[src/rtl/div_pkg.sv]
// Shared types and constants for the HI/LO divide sequencer.
// Optional stats counter is enabled with DIV_HILO_STATS_EN.
package div_pkg;

    localparam int DIV_WIDTH = 32;

    typedef enum logic [1:0] {
        IDLE  = 2'd0,
        WAIT  = 2'd1,
        WRITE = 2'd2
    } div_state_e;

    localparam logic [DIV_WIDTH-1:0] DBZ_QUOTIENT = '1;

endpackage

[src/rtl/div_sign_fix.sv]
// Conditional two's-complement negate, modulo 2^WIDTH.
// Used for operand magnitudes and for signed result correction.
module div_sign_fix
    import div_pkg::*;
#(
    parameter int WIDTH = DIV_WIDTH
) (
    input  logic [WIDTH-1:0] value,
    input  logic             negate,
    output logic [WIDTH-1:0] result
);

    logic [WIDTH-1:0] neg_val;

    assign neg_val = '0 - value;
    assign result  = negate ? neg_val : value;

endmodule

[src/rtl/div_hilo_ctrl.sv]
// Sequencer/writeback around a combinational restoring divider; writes HI/LO.
// Define DIV_HILO_STATS_EN to add the saturating div_count output.
module div_hilo_ctrl
    import div_pkg::*;
#(
    parameter int WIDTH         = DIV_WIDTH,
    parameter int SETTLE_CYCLES = 4
) (
    input  logic             clock,
    input  logic             clear_n,
    input  logic             start,
    input  logic             signed_op,
    input  logic [WIDTH-1:0] dividend,
    input  logic [WIDTH-1:0] divisor,
    output logic [WIDTH-1:0] div_q,
    output logic [WIDTH-1:0] div_m,
    input  logic [WIDTH-1:0] div_result,
    input  logic [WIDTH-1:0] div_remainder,
    output logic             busy,
    output logic             done,
    output logic             dbz,
`ifdef DIV_HILO_STATS_EN
    output logic [15:0]      div_count,
`endif
    output logic [WIDTH-1:0] hi,
    output logic [WIDTH-1:0] lo
);

    localparam int CW = (SETTLE_CYCLES > 1) ? $clog2(SETTLE_CYCLES) : 1;
    localparam logic [CW-1:0] CNT_LOAD = CW'(SETTLE_CYCLES - 1);

    div_state_e       state_q, state_d;
    logic [CW-1:0]    cnt_q, cnt_d;
    logic [WIDTH-1:0] div_q_q, div_q_d;
    logic [WIDTH-1:0] div_m_q, div_m_d;
    logic [WIDTH-1:0] dvd_q, dvd_d;
    logic             neg_q_q, neg_q_d;
    logic             neg_r_q, neg_r_d;
    logic             dbz_sel_q, dbz_sel_d;
    logic             busy_q, busy_d;
    logic             done_q, done_d;
    logic             dbz_q, dbz_d;
    logic [WIDTH-1:0] hi_q, hi_d;
    logic [WIDTH-1:0] lo_q, lo_d;

    logic [WIDTH-1:0] dvd_mag, dsr_mag, quo_fix, rem_fix;
    logic             dvd_neg, dsr_neg, dsr_zero;

    assign dvd_neg  = signed_op & dividend[WIDTH-1];
    assign dsr_neg  = signed_op & divisor[WIDTH-1];
    assign dsr_zero = (divisor == '0);

    div_sign_fix #(.WIDTH(WIDTH)) u_fix_dvd (
        .value (dividend),
        .negate(dvd_neg),
        .result(dvd_mag)
    );

    div_sign_fix #(.WIDTH(WIDTH)) u_fix_dsr (
        .value (divisor),
        .negate(dsr_neg),
        .result(dsr_mag)
    );

    div_sign_fix #(.WIDTH(WIDTH)) u_fix_quo (
        .value (div_result),
        .negate(neg_q_q),
        .result(quo_fix)
    );

    div_sign_fix #(.WIDTH(WIDTH)) u_fix_rem (
        .value (div_remainder),
        .negate(neg_r_q),
        .result(rem_fix)
    );

    always_comb begin
        state_d   = state_q;
        cnt_d     = cnt_q;
        div_q_d   = div_q_q;
        div_m_d   = div_m_q;
        dvd_d     = dvd_q;
        neg_q_d   = neg_q_q;
        neg_r_d   = neg_r_q;
        dbz_sel_d = dbz_sel_q;
        dbz_d     = dbz_q;
        hi_d      = hi_q;
        lo_d      = lo_q;
        done_d    = 1'b0;

        unique case (state_q)
            IDLE: begin
                if (start) begin
                    dvd_d     = dividend;
                    dbz_sel_d = dsr_zero;
                    if (dsr_zero) begin
                        state_d = WRITE;
                    end else begin
                        div_q_d = dvd_mag;
                        div_m_d = dsr_mag;
                        neg_q_d = dvd_neg ^ dsr_neg;
                        neg_r_d = dvd_neg;
                        cnt_d   = CNT_LOAD;
                        state_d = WAIT;
                    end
                end
            end
            WAIT: begin
                if (cnt_q == '0) begin
                    state_d = WRITE;
                end else begin
                    cnt_d = cnt_q - 1'b1;
                end
            end
            WRITE: begin
                done_d  = 1'b1;
                state_d = IDLE;
                if (dbz_sel_q) begin
                    lo_d  = {WIDTH{DBZ_QUOTIENT[0]}};
                    hi_d  = dvd_q;
                    dbz_d = 1'b1;
                end else begin
                    lo_d  = quo_fix;
                    hi_d  = rem_fix;
                    dbz_d = 1'b0;
                end
            end
            default: begin
                state_d = IDLE;
            end
        endcase

        busy_d = (state_d == WAIT);
    end

    always_ff @(posedge clock or negedge clear_n) begin
        if (!clear_n) begin
            state_q   <= IDLE;
            cnt_q     <= '0;
            div_q_q   <= '0;
            div_m_q   <= '0;
            dvd_q     <= '0;
            neg_q_q   <= 1'b0;
            neg_r_q   <= 1'b0;
            dbz_sel_q <= 1'b0;
            busy_q    <= 1'b0;
            done_q    <= 1'b0;
            dbz_q     <= 1'b0;
            hi_q      <= '0;
            lo_q      <= '0;
        end else begin
            state_q   <= state_d;
            cnt_q     <= cnt_d;
            div_q_q   <= div_q_d;
            div_m_q   <= div_m_d;
            dvd_q     <= dvd_d;
            neg_q_q   <= neg_q_d;
            neg_r_q   <= neg_r_d;
            dbz_sel_q <= dbz_sel_d;
            busy_q    <= busy_d;
            done_q    <= done_d;
            dbz_q     <= dbz_d;
            hi_q      <= hi_d;
            lo_q      <= lo_d;
        end
    end

`ifdef DIV_HILO_STATS_EN
    logic [15:0] cnt_ops_q, cnt_ops_d;

    always_comb begin
        cnt_ops_d = cnt_ops_q;
        if (done_d && cnt_ops_q != 16'hFFFF) begin
            cnt_ops_d = cnt_ops_q + 16'd1;
        end
    end

    always_ff @(posedge clock or negedge clear_n) begin
        if (!clear_n) begin
            cnt_ops_q <= '0;
        end else begin
            cnt_ops_q <= cnt_ops_d;
        end
    end

    assign div_count = cnt_ops_q;
`endif

    assign div_q = div_q_q;
    assign div_m = div_m_q;
    assign busy  = busy_q;
    assign done  = done_q;
    assign dbz   = dbz_q;
    assign hi    = hi_q;
    assign lo    = lo_q;

endmodule
[config.mk]
export PLATFORM = ihp-sg13g2
export DESIGN_NAME = div_hilo_ctrl
export DESIGN_NICKNAME = d
export VERILOG_FILES = /design/src/rtl/div_pkg.sv /design/src/rtl/div_sign_fix.sv /design/src/rtl/div_hilo_ctrl.sv
export SDC_FILE = /design/constraint.sdc
export NUM_CORES = 1
export LEC_CHECK = 0
export ABC_AREA = 0
export BUFFER_PORTS_ARGS = -buffer_cell sg13g2_buf_4
export CAP_MARGIN = 20
export CORE_MARGIN = 22
export CORE_UTILIZATION = 54
export DETAILED_ROUTE_END_ITERATION = 8
export GPL_TIMING_DRIVEN = 1
export HOLD_SLACK_MARGIN = 0.15
export PLACE_DENSITY = 0.92
export SETUP_SLACK_MARGIN = 0.02
export SLEW_MARGIN = 40
export SYNTH_ARGS = -nofsm -noshare
export SYNTH_HDL_FRONTEND = slang
export SYNTH_SLANG_ARGS = --single-unit
[constraint.sdc]
create_clock -name clock -period 1.5 [get_ports clock]
set_clock_uncertainty 0.1 [all_clocks]
set_input_delay 0.15 -clock clock [delete_from_list [all_inputs] [get_ports clock]]
set_output_delay 0.15 -clock clock [all_outputs]
set_load 0.01 [all_outputs]
== After elaboration in Yosys (flattened, before gate mapping) ==
Index checks and enable logic that the tools add are counted.

* $add $sub $neg: 5
* Multiply operators: 0
* Div/mod/pow operators: 0
* Order comparisons: 0
* Equal/unequal tests: 6
* Shift operators: 0
* Muxes and demuxes: 16
* Bitwise logic cells: 4
* Reduce and logical (&&, ||, !) cells: 7

{| class="wikitable"
|+ Operators with widths
! operator !! count
|-
| 32-bit two-way mux || 6
|-
| 1-bit by 32-bit subtractor with 32-bit output (first input constant) || 4
|-
| 32-bit logical NOT || 1
|-
| 2-bit two-way mux || 6
|-
| 2-bit case mux with 2 select lines || 2
|-
| 2-bit inequality test (second input constant) || 3
|-
| 2-bit by 1-bit equality test with 1-bit output (second input constant) || 2
|-
| 2-bit logical NOT || 2
|-
| 4-bit AND reduction || 1
|-
| 3-bit AND reduction || 1
|-
| 1-bit bitwise AND || 2
|-
| 2-bit equality test (second input constant) || 1
|-
| 1-bit two-way mux || 2
|-
| 2-bit AND reduction || 1
|-
| 2-bit nonzero test || 1
|-
| 2-bit by 1-bit subtractor with 2-bit output (second input constant) || 1
|-
| 1-bit NOT || 1
|-
| 1-bit bitwise XOR || 1
|}

* Register bits after elaboration: 170
* Latch bits: 0
* Memory bits (writable): 0
* Memory bits (read-only): 0
* Input port bits: 132
* Logic and storage cells: 51
* Memories: 0

== Depth between registers and ports, before layout ==
Gate-level depths: netlist of the first run.

* Word-level depth: 5
* Depth in mapped cells: 10
* Depth with buffers taken out: 6

== Modules after synthesis ==
Synthesis of the first run repeated with hierarchy kept, for this count alone.

* Cells, all modules: 945
* Area, all modules: 17,051.7 µm²

{| class="wikitable"
|+ By module, submodules not included
! module !! instances !! cells an instance !! area each (µm²) !! sequential area each (µm²)
|-
| div_hilo_ctrl || 1 || 561 || 12,791.5 || 8,279.1
|-
| div_sign_fix || 4 || 96 || 1,065.1 || 0.0
|}

== Worst setup path after synthesis of the first run ==
OpenSTA, ideal clock, no wires.

* Path kind: input-to-reg
* From: input divisor[9]
* To: register div_q_q[14], in the netlist div_q[14]
* Library setup time: 121 ps
* Arrival time: 1,180 ps
* Data required time: 1,279 ps
* Setup slack: 99 ps
* Stages: 9
* Path through: nor4_1 > nand4_1 > buf_4 > nor3_2 > a21oi_2 > buf_4 > buf_16 > buf_8 > a21oi_2

* Word-level cells in the longest chain between the ends: 3

{| class="wikitable"
|+ Ends and longest elaborated chain
! element !! line !! RTL
|-
| start, declared || div_hilo_ctrl.sv:14 || <nowiki>input logic [WIDTH-1:0] divisor,</nowiki>
|-
| 32-bit logical NOT || div_hilo_ctrl.sv:51 || <nowiki>assign dsr_zero = (divisor == '0);</nowiki>
|-
| 1-bit NOT (no line) || n/a ||
|-
| 3-bit AND reduction (no line) || n/a ||
|-
| end signal, assigned || div_hilo_ctrl.sv:154 || <nowiki>div_q_q <= div_q_d;</nowiki>
|-
| end, declared || div_hilo_ctrl.sv:34 || <nowiki>logic [WIDTH-1:0] div_q_q, div_q_d;</nowiki>
|}

Every way passes these cells.
A chain may end at the register's enable or synchronous reset.

== Worst setup path in the final report of the first run ==
* From: input divisor[9]
* To: register div_m_q[18], in the netlist div_m[18]

* Word-level cells in the longest chain between the ends: 3

{| class="wikitable"
|+ Ends and longest elaborated chain
! element !! line !! RTL
|-
| branches (longest 3 deep; another with 1-bit by 32-bit subtractor with 32-bit output) || n/a ||
|-
| end signal, assigned || div_hilo_ctrl.sv:155 || <nowiki>div_m_q <= div_m_d;</nowiki>
|-
| end, declared || div_hilo_ctrl.sv:35 || <nowiki>logic [WIDTH-1:0] div_m_q, div_m_d;</nowiki>
|}

Several ways; the timed one is not identified.

==> results.yml, run 1 <==
run_status:
  status: "finished, violations left"
  violations: "max-fanout violations, negative setup slack"
sta:
  worst_slack_ps: -126.2
  relSlewSlack: 0.8670
  period_share: 1.084
  setup_viol: 13
  max_slew.worst_pin.slew_ps: 333.4
  min_period_ps: 1626
  final_hold_viol_count: 0
  fmax_mhz: 614.9
  rsz0062_at_grt: "yes"
  drv_slew: 0
  drv_fanout: 1
cts:
  root_buffer: "buf_8"
  clock_latency_ps: 380
  h-tree-depth: 5
  cts_tree: "built"
  clock_sinks: 169
  cts_buffer_depth: 3
  cts-buffers-inserted: 49
  clk_pin_slew_ps: 30
pwr:
  powerDensity_nw_per_um2: 840.8
  p_int_mw: 15.88
  ir_drop_mv: 27.28
  power.switching_mw: 6.432
  swShare: 0.2883
  clockPowerShare: 0.217
  p_leak_nw: 597.6
  combPwrFrac: 0.334
  total_power_mw: 22.31
  p_seq_frac: 0.449
die:
  fp-row-count: 46
  nWellTaps: 0
  start_util: 0.5497
  die_w_um: 220.8
  core-area_um2: 30710
  ioPinCount: 263
  die_h_um: 220.8
  dieArea_um2: 48760
finish:
  regArea_um2: 8281
  drive_above_1_share: 0.2666
  syn_to_final_growth_pct: 57.17
  multi_input_area_um2: 7789
  fill_cells: 789
  nNetsFinal: 1753
  utilization: 0.8640
yosys:
  synth_commonest_cells: "dfrbpq_1, o21ai_1, nor2_1, xor2_1, a21oi_1"
  yosysSeqAreaShare: 0.4904
  syn_area_um2: 16880
  synthTopCellsByArea: "dfrbpq_1, xor2_1, o21ai_1"
  synth_top_area_frac: 0.4904
  synth_ff_type: "dfrbpq_1"
  syn_nets: 1126
  yosysTopAreaCell: "dfrbpq_1"
  avgSynthCellArea_um2: 16.98
  synth_cells: 994
  yosysMostFrequentCell: "dfrbpq_1"
  netlist-cell-type-count: 35
  ys_ff_latch: 169
  synth-warning-count: 1
critical_path:
  end_kind: "flop"
  setup.worst_path.start_class: "input port"
  cp.required_ps: 1650
  crit_type: "input port to flop"
  cp.arrival_ps: 1770
  crit_fanout: 6
global_route:
  grt_overflow: 0
  antenna_found_initial: 1
  grt_use_total: 0.1668
  grt_pass1_wl_mm: 89.29
  grt_max_degree: 17
  grt_pass1_vias: 10605
drt:
  drt_wl_total_mm: 68.14
  drc_errors: 0
  num_vias: 11965
  post_drt_wl_per_cell_um: 41.83
  dr.pass1.iters: 5
  ant_nets: 0
  drtIter0Drc: 1398
  routed_via_density: 7.345
placed_design:
  place_hpwl_mm: 35.65
  place_congestion: 0.6030
  portBuffers: 262
flow_run:
  max_cap_viol_count: 0
min_path:
  min_path_type: "input port to flop"
-- metrics by stage --
step	TNS, ps	setup slack [ps]	instance area, um^2	hold WS, ps	cells
global placement	-522.1	-31.72	21350	175.2	1351
CTS	0	20.12	25790	150.4	1586
floorplan	0	99.11	16880	147.0	994
global route	-830.6	-138.1	26540	19.53	1629
finish	-645.5	-126.2	26540	24.74	1629
detailed placement	-1139	-77.12	21350	179.3	1351
-- per-layer routing --
metal,routed length [um],vias to the layer above,GRT usage
Metal5,216,-,0
Metal3,25560,1326,0.2218
Metal4,10990,51,0.03505
Metal2,31370,5772,0.4403
Metal1,-,4816,-
-- cells by family after synthesis --
family                 count (synthesis)  synth area share
AND/OR/NAND/NOR                      304            0.1609
AO/OA/AOI/OAI                        259            0.1565
XOR/XNOR                             114           0.09802
flip-flops                           169            0.4904
multiplexers                          35           0.03762
buffers and inverters                113           0.05653
-- critical path, cell delays in order --
cell           delay [ps]
buf_4                  60
nor4_2                200
nand4_1               160
buf_4                 110
buf_2                 110
nand2b_1              120
o21ai_1               180
xor2_1                190
dlygate4sd3_1         410
a21oi_1                70
-- power by group through the flow --
stage	Combinational (mW)	Clock, mW	Sequential (mW)
floorplan	2.65	0	9.79
global placement	5.76	0	9.78
detailed placement	5.98	0	9.82
CTS	6.63	4.66	9.81
global route	7.84	4.99	10.1
finish	7.45	4.84	10.0
-- layout by cell type, fill, tap and decap left out, drive strengths merged, types with 36 or more instances in the layout --
cell type / synthesis / routed
a21oi: 95 / 95
dfrbpq: 169 / 169
xor2: 78 / 78
buf: 69 / 512
inv: 44 / 53
xnor2: 36 / 36
nor2: 103 / 103
o21ai: 117 / 117
nand2: 62 / 62
dlygate4sd3: 0 / 167
-- timing repair --
item	4_1_cts	5_1_grt
hold buffers	177	10
resized for setup	0	83
hold endpoints to repair	183	9
setup buffers	0	37
endpoints found under the setup margin	0	103
-- layout make-up --
type | instances | share of cell area
inverters | 44 | 0.009299
diodes | 1 | 0.0002051
flip-flops and latches | 169 | 0.3121
multi-input cells | 712 | 0.2935
repair buffers | 645 | 0.3264
clock buffers | 49 | 0.05668
clock inverters | 9 | 0.001846
-- worst paths after layout --
check                      cells past startpoint   endpoint              start  slack [ps]
max in group asynchronous                      4      hi[5]            clear_n         380
min reg2reg                                    2      hi[1]              hi[1]         190
max                                           10  div_m[18]         divisor[9]        -130
min in group asynchronous                      2  div_q[24]            clear_n         310
min                                            4     hi[24]  div_remainder[23]          20
max reg2reg                                    6     hi[19]            neg_r_q           0
-- sequential cells by signal (all words and copies together) (netlist names) --
register   cells
div_m         32
neg_q_q        1
done           1
lo            32
dbz            1
dvd_q         32
state_q        2
neg_r_q        1
cnt_q          2
dbz_sel_q      1
hi            32
div_q         32
No activity file was read; power rests on OpenSTA's default activity.
==> run 2, diff against run 1 <==
Settings changed: PLACE_DENSITY 0.92 to 0.82.
==> run 2 against run 1 <==
Compared with the run above:
- the flow still finishes with violations (max-fanout violations, negative setup slack)
- largest cell class unchanged
- global-route usage fell by 2.4 points
- critical path type unchanged
- power shrank 1.8%
- critical endpoint is now div_q[26]
- register-to-register slack about the same
==> results.yml, run 2 (synthesis results as in run 1) <==
sta:
  worst_slack_ps: -226.3
  final_hold_viol_count: 0
  period_share: 1.151
  min_period_ps: 1726
  setup_viol: 48
  relSlewSlack: 0.8813
  drv_fanout: 1
  rsz0062_at_grt: "yes"
  drv_slew: 0
  holdWs_ps: 171.4
  max_slew.worst_pin.slew_ps: 297.5
  fmax_mhz: 579.3
finish:
  fill_cells: 845
  diodes: 0
  nNetsFinal: 1752
  drive_above_1_share: 0.2606
  multi_input_area_um2: 7769
  regArea_um2: 8279
  syn_to_final_growth_pct: 56.87
  most-common-layout-cells: "buf_4, dfrbpq_1, dlygate4sd3_1, buf_1, o21ai_1"
  mostFrequentLayoutCell: "buf_4"
  instances_no_fill: 1627
  utilization: 0.8623
drt:
  num_vias: 11213
  post_drt_wl_per_cell_um: 38.47
  ant_nets: 0
  drt_wl_total_mm: 62.59
  drc_errors: 0
  drtIter0Drc: 1059
  wl_metal4_mm: 7.439
  wl_metal2_mm: 30.06
  routed_via_density: 6.892
  wl_metal3_mm: 24.95
  dr.pass1.iters: 6
cts:
  clock_latency_ps: 370
  cts_buffer_depth: 3
  cts-buffers-inserted: 49
  root_buffer: "buf_8"
  cts_tree: "built"
  clock_sinks: 169
  h-tree-depth: 5
  clk_pin_slew_ps: 30
critical_path:
  cp.arrival_ps: 1870
  setup.worst_path.start_class: "input port"
  crit_buf_inv: 3
  reg2regPathDepth: 5
  rrSetupSlack_ps: 0
  slowest_delay_ps: 380
  worstSetupStartpoint: "dividend[21]"
  critPathSlowestCell: "dlygate4sd3_1"
  cpLargestDelayFamily: "buffers and inverters"
  r2r-start: "neg_q_q"
  worst-path-stages: 9
  crit_type: "input port to flop"
  cp_common_cell: "buf_4"
  end_kind: "flop"
  crit_chain: "dlygate4sd3_1 > buf_4 > or4_1 > nor3_2 > nand3_1 > buf_4 > o21ai_1 > xor2_1 > a21oi_2"
  crit_fanout: 6
  r2r-end: "lo[4]"
  worstSetupEndpoint: "div_q[26]"
  cp.required_ps: 1640
placed_design:
  place_hpwl_mm: 34.57
  place_inst: 1339
  place_congestion: 0.5997
  portBuffers: 262
die:
  nWellTaps: 0
  start_util: 0.5497
  die_h_um: 220.8
  fp-row-count: 46
  die_w_um: 220.8
  ioPinCount: 263
  core-area_um2: 30710
  dieArea_um2: 48760
run_status:
  status: "finished, violations left"
  violations: "max-fanout violations, negative setup slack"
pwr:
  powerDensity_nw_per_um2: 827.6
  ir_drop_mv: 15.28
  p_leak_nw: 590.1
global_route:
  antenna_found_initial: 0
  grt_use_total: 0.1427
  grt_pass1_wl_mm: 78.16
  grt_max_degree: 17
  grt_overflow: 0
  grt_pass1_vias: 10086
min_path:
  min_path_type: "input port to flop"
flow_run:
  max_cap_viol_count: 0
-- run 2: cell count changes in the layout (fill, tap and decap cells not counted), moves of 4 or more --
cell,previous run,this run
dlygate4sd3_1,167,159
buf_8,57,64
buf_1,146,158
nor2_2,9,13
nor4_2,11,7
dlygate4sd2_1,15,22
nor4_1,2,6
buf_2,30,24
buf_4,263,250
nor2_1,94,90
-- run 2: repair_timing --
item	CTS	global route
hold buffers	165	16
setup endpoints to repair	0	100
hold endpoints to repair	198	18
setup buffers	0	52
resized for setup	0	91
-- run 2: cell type report --
| cell class | count | area share |
|---|---|---|
| Clock inverter | 9 | 0.001850 |
| Sequential cell | 169 | 0.3126 |
| Multi-Input combinational cell | 712 | 0.2933 |
| Timing Repair Buffer | 644 | 0.3262 |
| Inverter | 44 | 0.009180 |
| Clock buffer | 49 | 0.05679 |
-- run 2: worst min-delay path by stage --
stage	startpoint	to	slack, ps	depth (start not counted)
after global placement	dbz	dbz	170	2
after global routing	dividend[19]	div_q[19]	150	4
final	dividend[10]	div_q[10]	170	4
after detailed placement	hi[0]	hi[0]	180	2
after floorplan	clear_n	cnt_q[0]	150	0
after CTS	divisor[7]	div_m[7]	-100	3
-- run 2: layer usage --
metal   vias to the layer above  part of all wire  global-route usage
Metal5                        -            0.0022                   0
Metal4                       25              0.12             0.01693
Metal3                      921              0.40              0.2097
Metal2                     5461              0.48              0.3640
Metal1                     4806                 -                   -
-- run 2: metrics by stage --
step	total power [mW]	instance area [um^2]	TNS, ps	setup WS, ps
after floorplan	12.45	16880	0	99.11
after global placement	15.54	21240	-380.9	-53.66
after detailed placement	15.74	21240	-4417	-106.2
after CTS	20.89	25490	0	20.50
after global routing	22.67	26480	-2640	-179.3
final	21.92	26480	-2221	-226.3
-- run 2: power by group --
part	total (mW)	switching, mW	internal, mW
logic	7.17	3.44	3.73
clock network	4.81	1.62	3.18
registers	9.94	1.05	8.89
-- run 2: worst reg2reg max path: cells and delay by family, from the launching register on --
family	cells	stage delay, ps
AOI/OAI and AO/OA	1	110
buffers and inverters	2	620
and+or+nand+nor	1	110
xor gates and xnor gates	1	120
DFF	1	300
